===== src/rtl/ir_seq_pkg.sv =====
// ir_seq_pkg: state encoding and ROM header field layout shared by the IR sequencer.
package ir_seq_pkg;
   typedef enum logic [3:0] {IDLE, HDR, MARK_RD, MARK, SPACE_RD, SPACE, GAP, END, FAIL} state_t;
   localparam int CARRIER_MSB = 15;
   localparam int CARRIER_LSB = 8;
   localparam int PAIRS_MSB = 7;
   localparam logic [7:0] END_MARKER = 8'h00;
endpackage


===== src/rtl/ir_code_sequencer_if.sv =====
// ir_code_sequencer_if: synchronous code-table ROM read port.
interface ir_code_sequencer_if #(parameter int ADDR_W = 10) ();
   logic              rom_en;
   logic [ADDR_W-1:0] rom_addr;
   logic [15:0]       rom_data;
   modport master (output rom_en, rom_addr, input rom_data);
   modport slave (input rom_en, rom_addr, output rom_data);
endinterface


===== src/rtl/ir_carrier_gen.sv =====
// ir_carrier_gen: square-wave carrier, high on the first enabled cycle, toggling every half_period clocks.
module ir_carrier_gen (
   input  logic       clk,
   input  logic       rst_n,
   input  logic       en,
   input  logic [7:0] half_period,
   output logic       carrier
);
   logic       car_q, car_d, on_q, on_d, flip;
   logic [7:0] cnt_q, cnt_d;
   always_comb begin
      flip = on_q && cnt_q == half_period - 8'd1;
      car_d = en && (on_q ? car_q ^ flip : 1'b1);
      cnt_d = (en && on_q && !flip) ? cnt_q + 8'd1 : 8'd0;
      on_d = en;
   end
   always_ff @(posedge clk or negedge rst_n) begin
      if (!rst_n) begin
         car_q <= 1'b0;
         on_q <= 1'b0;
         cnt_q <= 8'd0;
      end else begin
         car_q <= car_d;
         on_q <= on_d;
         cnt_q <= cnt_d;
      end
   end
   assign carrier = car_q;
endmodule


===== src/rtl/ir_code_sequencer.sv =====
// ir_code_sequencer: walks the ROM code table and emits each code as timed mark/space carrier bursts.
module ir_code_sequencer
   import ir_seq_pkg::*;
#(
   parameter int ADDR_W = 10,
   parameter int DUR_W = 16,
   parameter int TICK_DIV = 120,
   parameter int GAP_TICKS = 25000
) (
   input  logic                clk,
   input  logic                rst_n,
   input  logic                start_in,
   input  logic                stop_in,
   input  logic                loop_forever_in,
   ir_code_sequencer_if.master rom,
   output logic                ir_out,
   output logic                busy_out,
   output logic                fail_out,
   output logic [7:0]          code_cnt
);
   localparam int PW = $clog2(TICK_DIV + 1);
   state_t             state_q, state_d;
   logic [ADDR_W:0]    addr_q, addr_d;
   logic [7:0]         half_q, half_d, pairs_q, pairs_d, cnt_q, cnt_d;
   logic [DUR_W-1:0]   dur_q, dur_d;
   logic [PW-1:0]      pre_q, pre_d;
   logic               rom_en_q, rom_en_d, busy_q, busy_d, fail_q, fail_d, start_q, start_d;
   logic               tick, expire, pair_done, mark_en;
   always_comb begin
      state_d = state_q;
      addr_d = addr_q;
      half_d = half_q;
      pairs_d = pairs_q;
      cnt_d = cnt_q;
      dur_d = dur_q;
      pre_d = pre_q;
      rom_en_d = 1'b0;
      start_d = start_in;
      pair_done = 1'b0;
      tick = pre_q == PW'(TICK_DIV - 1);
      expire = tick && dur_q == DUR_W'(1);
      if (state_q inside {MARK, SPACE, GAP}) begin
         pre_d = tick ? '0 : pre_q + 1'b1;
         dur_d = tick ? dur_q - 1'b1 : dur_q;
      end
      case (state_q)
         HDR: if (!rom_en_q) begin
            addr_d = addr_q + 1'b1;
            half_d = rom.rom_data[CARRIER_MSB:CARRIER_LSB];
            pairs_d = rom.rom_data[PAIRS_MSB:0];
            state_d = pairs_d == END_MARKER ? END : half_d == 8'd0 ? FAIL : MARK_RD;
            rom_en_d = state_d == MARK_RD;
         end
         MARK_RD: if (!rom_en_q) begin
            addr_d = addr_q + 1'b1;
            dur_d = DUR_W'(rom.rom_data);
            pre_d = '0;
            state_d = dur_d == '0 ? SPACE_RD : MARK;
            rom_en_d = dur_d == '0;
         end
         MARK: if (expire) begin
            state_d = SPACE_RD;
            rom_en_d = 1'b1;
         end
         SPACE_RD: if (!rom_en_q) begin
            addr_d = addr_q + 1'b1;
            dur_d = DUR_W'(rom.rom_data);
            pre_d = '0;
            state_d = SPACE;
            pair_done = dur_d == '0;
         end
         SPACE: pair_done = expire;
         GAP: if (expire) begin
            state_d = HDR;
            rom_en_d = 1'b1;
         end
         END: begin
            addr_d = '0;
            state_d = loop_forever_in ? HDR : IDLE;
            rom_en_d = loop_forever_in;
         end
         default: ;
      endcase
      if (pair_done) begin
         pairs_d = pairs_q - 8'd1;
         cnt_d = pairs_q == 8'd1 ? cnt_q + 8'd1 : cnt_q;
         state_d = pairs_q != 8'd1 ? MARK_RD : GAP_TICKS == 0 ? HDR : GAP;
         rom_en_d = state_d != GAP;
         dur_d = DUR_W'(GAP_TICKS);
         pre_d = '0;
      end
      if (start_in && !start_q) begin
         state_d = HDR;
         addr_d = '0;
         cnt_d = 8'd0;
         rom_en_d = 1'b1;
      end
      // A read past the last word faults instead of wrapping to address 0.
      if (rom_en_d && addr_d[ADDR_W]) begin
         state_d = FAIL;
         rom_en_d = 1'b0;
      end
      if (stop_in) begin
         state_d = state_q == FAIL ? FAIL : IDLE;
         addr_d = '0;
         cnt_d = cnt_q;
         rom_en_d = 1'b0;
      end
      busy_d = !(state_d inside {IDLE, FAIL});
      fail_d = state_d == FAIL;
      mark_en = state_d == MARK;
   end
   always_ff @(posedge clk or negedge rst_n) begin
      if (!rst_n) begin
         state_q <= IDLE;
         addr_q <= '0;
         half_q <= 8'd0;
         pairs_q <= 8'd0;
         cnt_q <= 8'd0;
         dur_q <= '0;
         pre_q <= '0;
         rom_en_q <= 1'b0;
         busy_q <= 1'b0;
         fail_q <= 1'b0;
         start_q <= 1'b0;
      end else begin
         state_q <= state_d;
         addr_q <= addr_d;
         half_q <= half_d;
         pairs_q <= pairs_d;
         cnt_q <= cnt_d;
         dur_q <= dur_d;
         pre_q <= pre_d;
         rom_en_q <= rom_en_d;
         busy_q <= busy_d;
         fail_q <= fail_d;
         start_q <= start_d;
      end
   end
   ir_carrier_gen u_car (
      .clk         (clk),
      .rst_n       (rst_n),
      .en          (mark_en),
      .half_period (half_q),
      .carrier     (ir_out)
   );
   assign rom.rom_en = rom_en_q;
   assign rom.rom_addr = addr_q[ADDR_W-1:0];
   assign busy_out = busy_q;
   assign fail_out = fail_q;
   assign code_cnt = cnt_q;
endmodule


===== src/flat_wrapper.sv =====
// flat-port wrapper written by rule: the top's interface ports become plain ports
module ir_code_sequencer_flat import ir_seq_pkg::*;
#(
   parameter int ADDR_W = 10,
   parameter int DUR_W = 16,
   parameter int TICK_DIV = 120,
   parameter int GAP_TICKS = 25000
)
  (clk, rst_n, start_in, stop_in, loop_forever_in, ir_out, busy_out, fail_out, code_cnt, rom_rom_en, rom_rom_addr, rom_rom_data);
  ir_code_sequencer_if #(.ADDR_W(ADDR_W)) rom_i ();
  input  logic clk;
  input  logic rst_n;
  input  logic start_in;
  input  logic stop_in;
  input  logic loop_forever_in;
  output logic ir_out;
  output logic busy_out;
  output logic fail_out;
  output logic [7:0] code_cnt;
  output wire logic [$bits(rom_i.rom_en)-1:0] rom_rom_en;
  output wire logic [$bits(rom_i.rom_addr)-1:0] rom_rom_addr;
  input wire logic [$bits(rom_i.rom_data)-1:0] rom_rom_data;
  assign rom_rom_en = rom_i.rom_en;
  assign rom_rom_addr = rom_i.rom_addr;
  assign rom_i.rom_data = rom_rom_data;
  ir_code_sequencer #(.ADDR_W(ADDR_W), .DUR_W(DUR_W), .TICK_DIV(TICK_DIV), .GAP_TICKS(GAP_TICKS)) u_core (.clk(clk), .rst_n(rst_n), .start_in(start_in), .stop_in(stop_in), .loop_forever_in(loop_forever_in), .rom(rom_i), .ir_out(ir_out), .busy_out(busy_out), .fail_out(fail_out), .code_cnt(code_cnt));
endmodule

===== config.mk =====
export PLATFORM = asap7
export DESIGN_NAME = ir_code_sequencer_flat
export DESIGN_NICKNAME = d
export VERILOG_FILES = /design/src/rtl/ir_seq_pkg.sv /design/src/rtl/ir_code_sequencer_if.sv /design/src/rtl/ir_carrier_gen.sv /design/src/rtl/ir_code_sequencer.sv /design/src/flat_wrapper.sv
export SDC_FILE = /design/constraint.sdc
export NUM_CORES = 1
export LEC_CHECK = 0
export BUFFER_PORTS_ARGS = -buffer_cell BUFx2_ASAP7_75t_R
export CAP_MARGIN = 5
export CORE_MARGIN = 1
export CORE_UTILIZATION = 39
export CORNER = TC
export CTS_CLUSTER_SIZE = 12
export DETAILED_ROUTE_END_ITERATION = 7
export GPL_ROUTABILITY_DRIVEN = 0
export PLACE_DENSITY = 0.6
export SLEW_MARGIN = 20
export SYNTH_ARGS = -nofsm -noshare
export SYNTH_HDL_FRONTEND = slang
export SYNTH_SLANG_ARGS = --single-unit

===== constraint.sdc =====
# times in ps, capacitances in fF
create_clock -name clk -period 413 [get_ports clk]
set_clock_uncertainty 5 [all_clocks]
set_input_delay 0 -clock clk [delete_from_list [all_inputs] [get_ports clk]]
set_output_delay 0 -clock clk [all_outputs]
set_load 1 [all_outputs]

==> flow_summary.rst, run 1 <==
.. list-table::
   :header-rows: 1

   * - Metric
     - Value
   * - Outcome
     - completed
   * - Input/output buffers
     - 42
   * - TritonCTS sink count
     - 76
   * - Number of vias per cell after detailed routing
     - between 6 and 7
   * - Main area contributors after synthesis
     - DFFASRHQNx1_ASAP7_75t_R (40%), AO21x1_ASAP7_75t_R (6.9%), XNOR2x2_ASAP7_75t_R (5.8%)
   * - PnR worst setup slack
     - 23.3 ps
   * - Worst Setup Start Kind
     - register
   * - Count of nets left with antenna violations after detail routing
     - 0
   * - Largest net degree at the start of global routing
     - 45
   * - Path class of the lowest-slack min-delay path
     - in2reg
   * - Post-synth top cells
     - DFFASRHQNx1_ASAP7_75t_R (76), AO21x1_ASAP7_75t_R (57), INVx1_ASAP7_75t_R (52)
   * - Sum of routed wire length over all layers
     - about 1.6 mm
   * - Top flip-flop cell by instance count after synthesis
     - DFFASRHQNx1_ASAP7_75t_R
   * - Die Footprint
     - 242 µm²
   * - Final std cell area, no fill
     - 86.0 µm²
   * - Count of final max-slew check failures
     - 0
   * - H-tree depth reported by CTS
     - 3
   * - Post-synthesis sequential element count
     - 76
   * - Cells after Synth
     - 524
   * - Ratio of cells with drive above 1 in the final layout
     - 36.1%
   * - Leakage Power
     - 64.5 nW
   * - Required time of the critical path
     - around 450 ps
   * - Worst max-slew margin expressed relative to the limit
     - 51.5%
   * - Area of the core
     - 179 µm²
   * - Yosys warning total
     - 1
   * - Adder-Cell Fraction of Synth Area
     - 0%
   * - Compound-gate portion of the synthesized area
     - 16.4%
   * - Boundary Pins
     - 43
   * - Half-perimeter wire length after placement
     - 1.12 mm
   * - All-Layer GR Usage
     - 8.06%
   * - Core Util, Final
     - 48.2%
   * - Cell area reported after detailed placement
     - 80.1 µm²
   * - Routed vias
     - 5,581
   * - Root cell of the clock tree
     - BUFx4_ASAP7_75t_R
   * - Nets@finish
     - 721
   * - Synthesized area
     - 71.8 µm²
   * - Total of endpoints with negative setup slack in the final report
     - 0
   * - Cells resized by post-CTS repair
     - 0
   * - Combinational family with the most area after synthesis
     - simple AND/OR/NAND/NOR gates
   * - Unrepaired setup endpoints after global routing
     - no
   * - # rows
     - 49
   * - Fraction of post-synthesis cell area in the top cell type by area
     - 40.1%
   * - CP delay by family, top
     - simple AND/OR/NAND/NOR gates
   * - Proportion of synthesized chip area in sequential cells
     - about two fifths
   * - Post-CTS setup buffers
     - 0
   * - Number of hold buffers added after cts
     - 60
   * - Fmax
     - 2570 MHz
   * - Crit share post-route
     - 94.4%
   * - Total negative slack
     - 0 ps
   * - Peak fanout along the critical path
     - 12
   * - First-pass GRT wire length
     - 2.55 mm
   * - Drt drc
     - 0
   * - Detailed-route wire length per cell
     - 1.99 µm
   * - Minimum hold slack
     - 4.73 ps
   * - Number of buffer and inverter stages on the critical path
     - 2
   * - Pwr Density
     - ~7300 nW/µm²
   * - Kind of end point of the critical path
     - register
   * - Total count of hold-check failures in the final report
     - 0
   * - Most instantiated library cell after synthesis
     - DFFASRHQNx1_ASAP7_75t_R
   * - Delay of the slowest critical-path stage
     - between 80 and 90 ps
   * - Leftover overflow at the end of global routing
     - 0
   * - Final antenna diode count
     - 0
   * - CTS tree
     - done
   * - Critical path type
     - reg2reg
   * - Initial cell density of the core
     - around two fifths
   * - Number of global-route vias before repair
     - 5,096
   * - Async set or reset register ratio after synthesis
     - 100%
   * - Simple-gate share of the synthesized area
     - 28.4%
   * - Clock slew at reported path FFs
     - 23 ps
   * - Worst Tran Pin Value
     - 155 ps
   * - Worst endpoint data arrival time
     - 430 ps
   * - Synth Area per Inst
     - 0.137 µm²
   * - TritonCTS Buffers
     - 9
   * - Maximum clock path buffer count
     - 2
   * - Post-placement worst setup slack
     - 28.4 ps
   * - First-pass DRT Iterations
     - 4
   * - Time the worst path needs with I/O delays and setup
     - 390 ps
   * - Layout overhead on the synthesized area
     - 19.8%
   * - Die extent in y
     - between 15 and 20 µm
   * - Ordered cell list for the critical path
     - INVx1, OR5x1, OA22x2, OA211x2, AO221x1, INVx2, AND4x2
   * - Max rail drop VDD
     - 2.17 mV
   * - Clock Latency Late Sink
     - 64 ps
   * - Chip Width
     - 15.6 µm
   * - Slowest library cell on the worst path
     - DFFASRHQNx1_ASAP7_75t_R
   * - Drt first-iter violations
     - 128
   * - Max-cap check violation count
     - 0
   * - Post-synthesis cell type with the largest combined area
     - DFFASRHQNx1_ASAP7_75t_R
   * - Post-synthesis xor/xnor area fraction
     - under 10%
   * - Number of unique standard cell types used by synthesis
     - 39
-- registers in the layout, indices dropped and copies added, names as in the netlist --
signal / flops
u_core.half_q: 8
u_core.addr_q: 11
u_core.state_q: 4
u_core.fail_out: 1
u_core.pairs_q: 8
u_core.u_car.cnt_q: 8
u_core.rom.rom_en: 1
u_core.dur_q: 16
u_core.u_car.carrier: 1
u_core.u_car.on_q: 1
u_core.pre_q: 7
u_core.busy_out: 1
u_core.code_cnt: 8
u_core.start_q: 1
-- final cells by class --
| cell class | count | area, µm² |
|---|---|---|
| fillers | 974 | 92.6 |
| multi-input cells | 359 | 37.8 |
| flip-flops and latches | 76 | 28.8 |
| repair buffers | 120 | 9.05 |
| tie cells | 76 | 3.32 |
| well taps | 98 | 2.86 |
| inverters | 58 | 2.65 |
| clock buffers | 13 | 1.44 |
| clock inverters | 1 | 0.0875 |
-- worst min-delay path: stages --
cell	delay (ps)
BUFx2_ASAP7_75t_R	15
BUFx2_ASAP7_75t_R	17
BUFx2_ASAP7_75t_R	17
BUFx2_ASAP7_75t_R	21
BUFx2_ASAP7_75t_R	19
-- power breakdown --
group	total, W	leakage, nW	switching (W)	internal (W)
Sequential	0.000263	11.8	0.0000455	0.000218
Clock	0.000137	1.86	0.0000735	0.0000632
Combinational	0.000227	50.9	0.0000985	0.000128
Total	0.000627	64.5	0.000217	0.000409
-- worst paths after layout --
| kind | from | to | slack (ps) | cells past startpoint |
|---|---|---|---|---|
| setup reg to reg | u_core.state_q[2] | u_core.u_car.cnt_q[1] | 23 | 7 |
| min in group asynchronous | rst_n | u_core.dur_q[2] | 7 | 6 |
| max in group asynchronous | rst_n | u_core.start_q | 345 | 5 |
| hold / removal | start_in | u_core.start_q | 5 | 5 |
| setup / recovery | u_core.state_q[2] | u_core.u_car.cnt_q[1] | 23 | 7 |
| hold reg to reg | u_core.pairs_q[7] | u_core.pairs_q[7] | 67 | 2 |
-- cells in the final DEF, fill, tap and decap left out, types with 19 or more instances in the layout --
cell type | Yosys | routed
AND2x2_ASAP7_75t_R | 31 | 31
NOR2x1_ASAP7_75t_R | 21 | 21
NAND2x1_ASAP7_75t_R | 19 | 19
AND3x1_ASAP7_75t_R | 40 | 40
AO21x1_ASAP7_75t_R | 57 | 57
OR3x1_ASAP7_75t_R | 20 | 20
TIEHIx1_ASAP7_75t_R | 1 | 76
AND4x1_ASAP7_75t_R | 23 | 23
XNOR2x2_ASAP7_75t_R | 26 | 26
DFFASRHQNx1_ASAP7_75t_R | 76 | 76
OR4x1_ASAP7_75t_R | 20 | 20
INVx1_ASAP7_75t_R | 52 | 52
BUFx2_ASAP7_75t_R | 23 | 105
-- cell families after synthesis --
| logic type | Yosys count |
|---|---|
| buffers and inverters | 88 |
| other | 1 |
| AND/OR/NAND/NOR | 214 |
| flip-flops | 76 |
| AO/OA/AOI/OAI | 110 |
| XOR/XNOR | 35 |
-- metrics by stage --
stage                     std cells  power (W)
after floorplan                 599   0.000444
after global placement          726   0.000475
after detailed placement        726   0.000478
after CTS                       800   0.000626
after global routing            801   0.000651
final                           801   0.000627
-- layer usage --
layer | vias to the layer above | track usage (%) | wire length, µm
M1 | 2115 | - | -
M2 | 3108 | 19.5 | 640
M3 | 326 | 15.6 | 777
M4 | 32 | 2.07 | 139
M5 | 0 | 2.20 | 35
M6 | 0 | 0 | 0
M7 | - | 0 | 0
Power figures use the tool's default switching activity.
==> inputs of run 2 (changes only) <==
- CTS_BUF_LIST: default -> BUFx4_ASAP7_75t_R BUFx8_ASAP7_75t_R
- PLACE_DENSITY: 0.6 -> 0.68
==> run 2 against run 1 <==
  * Non-clock buffer count fell by 4
  * Register-to-register slack worse by 13 ps
  * Maximum frequency shrank 3.2%
  * Sequential power hardly changed
  * Hold slack worse by 4.5 ps
  * Global-route usage down 0.065 points
  * Largest cell class unchanged
  * Setup slack got worse by 13 ps
  * Flip-flop and latch count did not move
  * Combinational power decreased by 3%
  * Highest routed layer is now M6
  * First-iteration DRC count fell by 16%
==> flow_summary.rst, run 2 (synthesis results as in run 1) <==
.. list-table::
   :header-rows: 1

   * - Metric
     - Value
   * - Outcome
     - completed
   * - Cells resized by post-CTS repair
     - 0
   * - Required time of the critical path
     - about 460 ps
   * - TritonCTS Buffers
     - 9
   * - Drt drc
     - 0
   * - Clock Latency Late Sink
     - 66 ps
   * - Number of global-route vias before repair
     - 5,140
   * - Count of final max-slew check failures
     - 0
   * - Crit share post-route
     - 97.4%
   * - Kind of end point of the critical path
     - register
   * - Cell area reported after detailed placement
     - 79.8 µm²
   * - Maximum clock path buffer count
     - 2
   * - Final-layout fill cell count
     - 900
   * - Nets@finish
     - around 700
   * - Critical Path Start
     - u_core.state_q[2]
   * - Flip-flop count of the largest register after layout
     - 16
   * - Post-CTS setup buffers
     - 0
   * - Worst Setup Start Kind
     - register
   * - Final antenna diode count
     - 0
   * - Chip Width
     - between 15 and 20 µm
   * - Max-cap check violation count
     - 0
   * - Total negative slack
     - 0 ps
   * - Peak fanout along the critical path
     - 12
   * - Unrepaired setup endpoints after global routing
     - no
   * - Commonest non-fill, non-tap cell in the layout
     - BUFx2_ASAP7_75t_R
   * - Number of vias per cell after detailed routing
     - roughly 7.1
   * - Die Footprint
     - around 240 µm²
   * - Root cell of the clock tree
     - BUFx4_ASAP7_75t_R
   * - Register-to-register setup slack
     - 11 ps
   * - Leakage Power
     - approximately 64 nW
   * - # rows
     - 49
   * - Number of hold buffers added after cts
     - 60
   * - Fmax
     - 2490 MHz
   * - All-Layer GR Usage
     - between 7 and 8%
   * - Cells on worst reg2reg path
     - 7
   * - Boundary Pins
     - 43
   * - Half-perimeter wire length after placement
     - approximately 1.1 mm
   * - Initial cell density of the core
     - about two fifths
   * - Startpoint of the most critical register-to-register path
     - u_core.state_q[2]
   * - First-pass GRT wire length
     - 2.53 mm
   * - Die extent in y
     - around 16 µm
   * - Detailed-route wire length per cell
     - 1.99 µm
   * - Register containing the most flip-flops in the final layout
     - u_core.dur_q
   * - Ratio of cells with drive above 1 in the final layout
     - 35.9%
   * - Max rail drop VDD
     - 1.80 mV
   * - Sum of routed wire length over all layers
     - between 1.5 and 2 mm
   * - First-pass DRT Iterations
     - 5
   * - Path class of the lowest-slack min-delay path
     - in2async
   * - Critical path type
     - reg2reg
   * - Layout overhead on the synthesized area
     - 19.4%
   * - Total area of sequential cells
     - 28.8 µm²
   * - Routed vias
     - 5,647
   * - Drt first-iter violations
     - 107
   * - Area of the core
     - 179 µm²
   * - Commonest cells after routing, fill and taps aside
     - BUFx2_ASAP7_75t_R (103), DFFASRHQNx1_ASAP7_75t_R (76), TIEHIx1_ASAP7_75t_R (76)
   * - TritonCTS sink count
     - 76
   * - Input/output buffers
     - 42
   * - Leftover overflow at the end of global routing
     - 0
   * - Total count of hold-check failures in the final report
     - 0
   * - Pwr Density
     - about 7200 nW/µm²
   * - Worst Tran Pin Value
     - approximately 190 ps
   * - Largest registers in the final layout
     - u_core.dur_q x16, u_core.addr_q x11
   * - Clock slew at reported path FFs
     - about 25 ps
   * - H-tree depth reported by CTS
     - 3
   * - Total of endpoints with negative setup slack in the final report
     - 0
   * - Count of nets left with antenna violations after detail routing
     - 0
   * - Largest net degree at the start of global routing
     - between 40 and 50
   * - Area of the multi-input gates
     - 37.8 µm²
   * - Time the worst path needs with I/O delays and setup
     - around 400 ps
   * - Worst endpoint data arrival time
     - 444 ps
   * - Worst max-slew margin expressed relative to the limit
     - 40.1%
   * - CTS tree
     - done
   * - End of the worst register-to-register path
     - u_core.u_car.carrier
   * - Final std cell area, no fill
     - 85.8 µm²
[run 2: how the worst max path moves through the flow]
stage	end	slack, ps	cells after the start
3_5_place_dp	u_core.u_car.cnt_q[0]	19	7
3_3_place_gp	u_core.u_car.cnt_q[5]	30	7
4_1_cts	u_core.u_car.carrier	18	7
6_report	u_core.u_car.carrier	11	7
5_1_grt	u_core.u_car.cnt_q[2]	2	7
2_1_floorplan	u_core.u_car.carrier	39	9
[run 2: final cells by class]
cell class,instances,area share [%]
repair buffers,116,10.2
clock inverters,6,0.544
clock buffers,10,1.27
flip-flops and latches,76,33.6
inverters,58,3.09
multi-input cells,359,44.1
well taps,98,3.33
tie cells,76,3.88
[run 2: layer usage]
layer / share of wire (%) / routed length [µm] / vias up / GRT usage (%)
M1: - / - / 2109 / -
M2: 38 / 612 / 3113 / 19.3
M6: 0.063 / 1 / 0 / 0
M5: 1.6 / 26 / 2 / 1.65
M7: 0 / 0 / - / 0
M3: 49 / 780 / 393 / 15.7
M4: 11 / 173 / 30 / 2.36
[run 2: report_power, final]
part | total (W) | switching (W) | internal (W)
combinational | 0.000221 | 0.0000956 | 0.000125
sequential | 0.000265 | 0.0000472 | 0.000218
clock | 0.000133 | 0.0000802 | 0.0000532
total | 0.000620 | 0.000223 | 0.000396
[run 2: metrics by stage]
stage / util, % / power (W) / hold slack [ps] / setup slack (ps) / instances
after floorplan: - / 0.000444 / -26.2 / 39.4 / 599
after global placement: 44.7 / 0.000470 / 6.61 / 30.0 / 722
after detailed placement: 44.7 / 0.000473 / 6.94 / 19.2 / 722
after CTS: 48.0 / 0.000619 / 0.111 / 17.7 / 798
after global routing: 48.0 / 0.000641 / 0.106 / 1.72 / 799
final: 48.0 / 0.000620 / 0.236 / 10.6 / 799
[run 2: critical path, stage by stage (launching register included)]
cell                     delay (ps)
DFFASRHQNx1_ASAP7_75t_R          92
INVx1_ASAP7_75t_R                36
OR5x1_ASAP7_75t_R                75
OA22x2_ASAP7_75t_R               38
OA211x2_ASAP7_75t_R              38
AO221x1_ASAP7_75t_R              34
INVx2_ASAP7_75t_R                25
AND4x2_ASAP7_75t_R               39
==> inputs of run 3 (changes only) <==
- MAX_ROUTING_LAYER: default -> M5
==> run 3 against run 2 <==
  * Combinational power is essentially flat
  * Maximum frequency shrank 0.54%
  * Global-route usage grew 2.3 points
  * Count of clock-buffer cells in the layout grew 2
  * Hold slack gained 2.7 ps
  * Largest power group unchanged
==> flow_summary.rst, run 3 (synthesis results as in run 1) <==
.. list-table::
   :header-rows: 1

   * - Metric
     - Value
   * - Clock Latency Late Sink
     - between 60 and 70 ps
   * - Worst Tran Pin Value
     - ~190 ps
   * - Critical Path Start
     - u_core.state_q[2]
   * - Die extent in y
     - 15.6 µm
   * - Critical path type
     - reg2reg
   * - Count of nets left with antenna violations after detail routing
     - 0
   * - Drt first-iter violations
     - 119
   * - Nets@finish
     - 715
   * - Leftover overflow at the end of global routing
     - 0
   * - Input/output buffers
     - 42
   * - Total count of hold-check failures in the final report
     - 0
   * - Routed vias
     - around 5,600
   * - Number of global-route vias before repair
     - 5,097
   * - Max rail drop VDD
     - about 2.7 mV
   * - Clock slew at reported path FFs
     - 24 ps
   * - Worst endpoint data arrival time
     - 446 ps
   * - Drt drc
     - 0
   * - Register containing the most flip-flops in the final layout
     - u_core.dur_q
   * - Post-placement worst setup slack
     - about 20 ps
   * - Largest registers in the final layout
     - u_core.dur_q x16, u_core.addr_q x11
   * - Path class of the lowest-slack min-delay path
     - in2reg
   * - Unrepaired setup endpoints after global routing
     - no
   * - Root cell of the clock tree
     - BUFx4_ASAP7_75t_R
   * - Final-layout fill cell count
     - ~940
   * - Half-perimeter wire length after placement
     - 1.12 mm
   * - Outcome
     - completed
   * - Delay of the slowest critical-path stage
     - 92 ps
   * - TritonCTS sink count
     - 76
   * - Layout overhead on the synthesized area
     - 19.1%
   * - Time the worst path needs with I/O delays and setup
     - 405 ps
   * - Worst Setup Start Kind
     - register
   * - Commonest non-fill, non-tap cell in the layout
     - BUFx2_ASAP7_75t_R
   * - Number of vias per cell after detailed routing
     - 7.01
   * - Cells on worst reg2reg path
     - 8
   * - Total of endpoints with negative setup slack in the final report
     - 0
   * - Count of final max-slew check failures
     - 0
   * - Slowest library cell on the worst path
     - DFFASRHQNx1_ASAP7_75t_R
   * - M3 routed WL
     - 738 µm
   * - First-pass GRT wire length
     - roughly 2.5 mm
   * - Largest net degree at the start of global routing
     - 42
   * - Cells resized by post-CTS repair
     - 0
   * - Leakage Power
     - 63.6 nW
   * - Die Footprint
     - 242 µm²
   * - Crit share post-route
     - a little over nine tenths
   * - Crit path top cell by count
     - INVx1_ASAP7_75t_R
   * - Pwr Density
     - 7250 nW/µm²
   * - End of the worst register-to-register path
     - u_core.busy_out
   * - Register-to-register setup slack
     - 8 ps
   * - Maximum clock path buffer count
     - 2
   * - Flip-flop count of the largest register after layout
     - 16
   * - First-pass DRT Iterations
     - 4
   * - Instance count along the most critical hold path
     - 5
   * - Sum of routed wire length over all layers
     - approximately 1.5 mm
   * - Max-cap check violation count
     - 0
   * - Ordered cell list for the critical path
     - INVx1, OR5x1, OA21x2, OA211x2, AO21x1, AO211x2, INVx1, OR3x1
   * - H-tree depth reported by CTS
     - 3
   * - Startpoint of the most critical register-to-register path
     - u_core.state_q[2]
   * - PnR worst setup slack
     - 8.45 ps
   * - Worst max-slew margin expressed relative to the limit
     - between 40% and 50%
   * - Fmax
     - 2470 MHz
   * - Kind of end point of the critical path
     - register
   * - CTS tree
     - done
   * - Final antenna diode count
     - 0
   * - Critical Path End
     - u_core.busy_out
   * - # rows
     - between 40 and 50
   * - Wire length on M4
     - 152 µm
   * - Boundary Pins
     - 43
   * - Chip Width
     - 15.6 µm
   * - TritonCTS Buffers
     - 9
   * - Peak fanout along the critical path
     - 11
   * - Initial cell density of the core
     - 40.2%
   * - All-Layer GR Usage
     - 10.3%
   * - Ratio of cells with drive above 1 in the final layout
     - ~36%
   * - Required time of the critical path
     - 455 ps
   * - Routed M2 length
     - roughly 630 µm
   * - Detailed-route wire length per cell
     - 1.94 µm
   * - Total negative slack
     - 0 ps
   * - Commonest cells after routing, fill and taps aside
     - BUFx2_ASAP7_75t_R (102), DFFASRHQNx1_ASAP7_75t_R (76), TIEHIx1_ASAP7_75t_R (76)
   * - Area of the core
     - 179 µm²
## run 3: cell count changes in the layout (fill, tap and decap cells not counted), sizes merged
cell | before | now
INV | 64 | 62
## run 3: worst min-delay path by stage
stage	slack, ps	startpoint	to
2_1_floorplan	-26	rst_n	u_core.addr_q[0]
3_3_place_gp	7	start_in	u_core.start_q
3_5_place_dp	7	start_in	u_core.start_q
4_1_cts	0.5	rom_rom_data[6]	u_core.pairs_q[6]
5_1_grt	0.2	rom_rom_data[8]	u_core.half_q[0]
6_report	3	rom_rom_data[1]	u_core.pairs_q[1]
## run 3: per-stage QoR
step	std cells	power (W)	area [µm²]	utilization, %	hold slack, ps
2_1_floorplan	599	0.000444	75.1	-	-26.2
3_3_place_gp	721	0.000470	79.6	44.6	6.64
3_5_place_dp	721	0.000473	79.6	44.6	6.91
4_1_cts	796	0.000622	85.5	47.9	0.523
5_1_grt	797	0.000643	85.6	47.9	0.176
6_report	797	0.000621	85.6	47.9	2.92
## run 3: where the power goes
group	leakage, nW	total (W)	internal, W	switching (W)
logic	49.9	0.000220	0.000125	0.0000945
registers	11.8	0.000265	0.000218	0.0000475
clock network	1.86	0.000135	0.0000596	0.0000758
## run 3: critical path, delay by kind of cell (launching register included)
kind | cells | cell delay (ps)
AO/OA/AOI/OAI | 4 | 149
flip-flops | 1 | 92
buffers and inverters | 2 | 48
AND/OR/NAND/NOR | 2 | 91
## run 3: timing repair
action	CTS	global route
setup buffers	0	0
endpoints found under the hold margin	84	2
endpoints found under the setup margin	0	0
hold buffers	59	1
## run 3: metal layers
metal,part of all wire (%),track usage [%]
M4,9.8,1.83
M6,0,-
M2,41,19.8
M5,1.5,1.56
M7,0,-
M3,48,15.2
## run 3: final cells by class
class                   count  area (µm²)  area share (%)
multi-input cells         359        37.8            44.2
flip-flops and latches     76        28.8            33.7
repair buffers            114        8.54            9.98
tie cells                  76        3.32            3.88
well taps                  98        2.86            3.34
inverters                  58        2.65            3.10
clock buffers              12        1.30            1.52
clock inverters             4       0.292           0.341
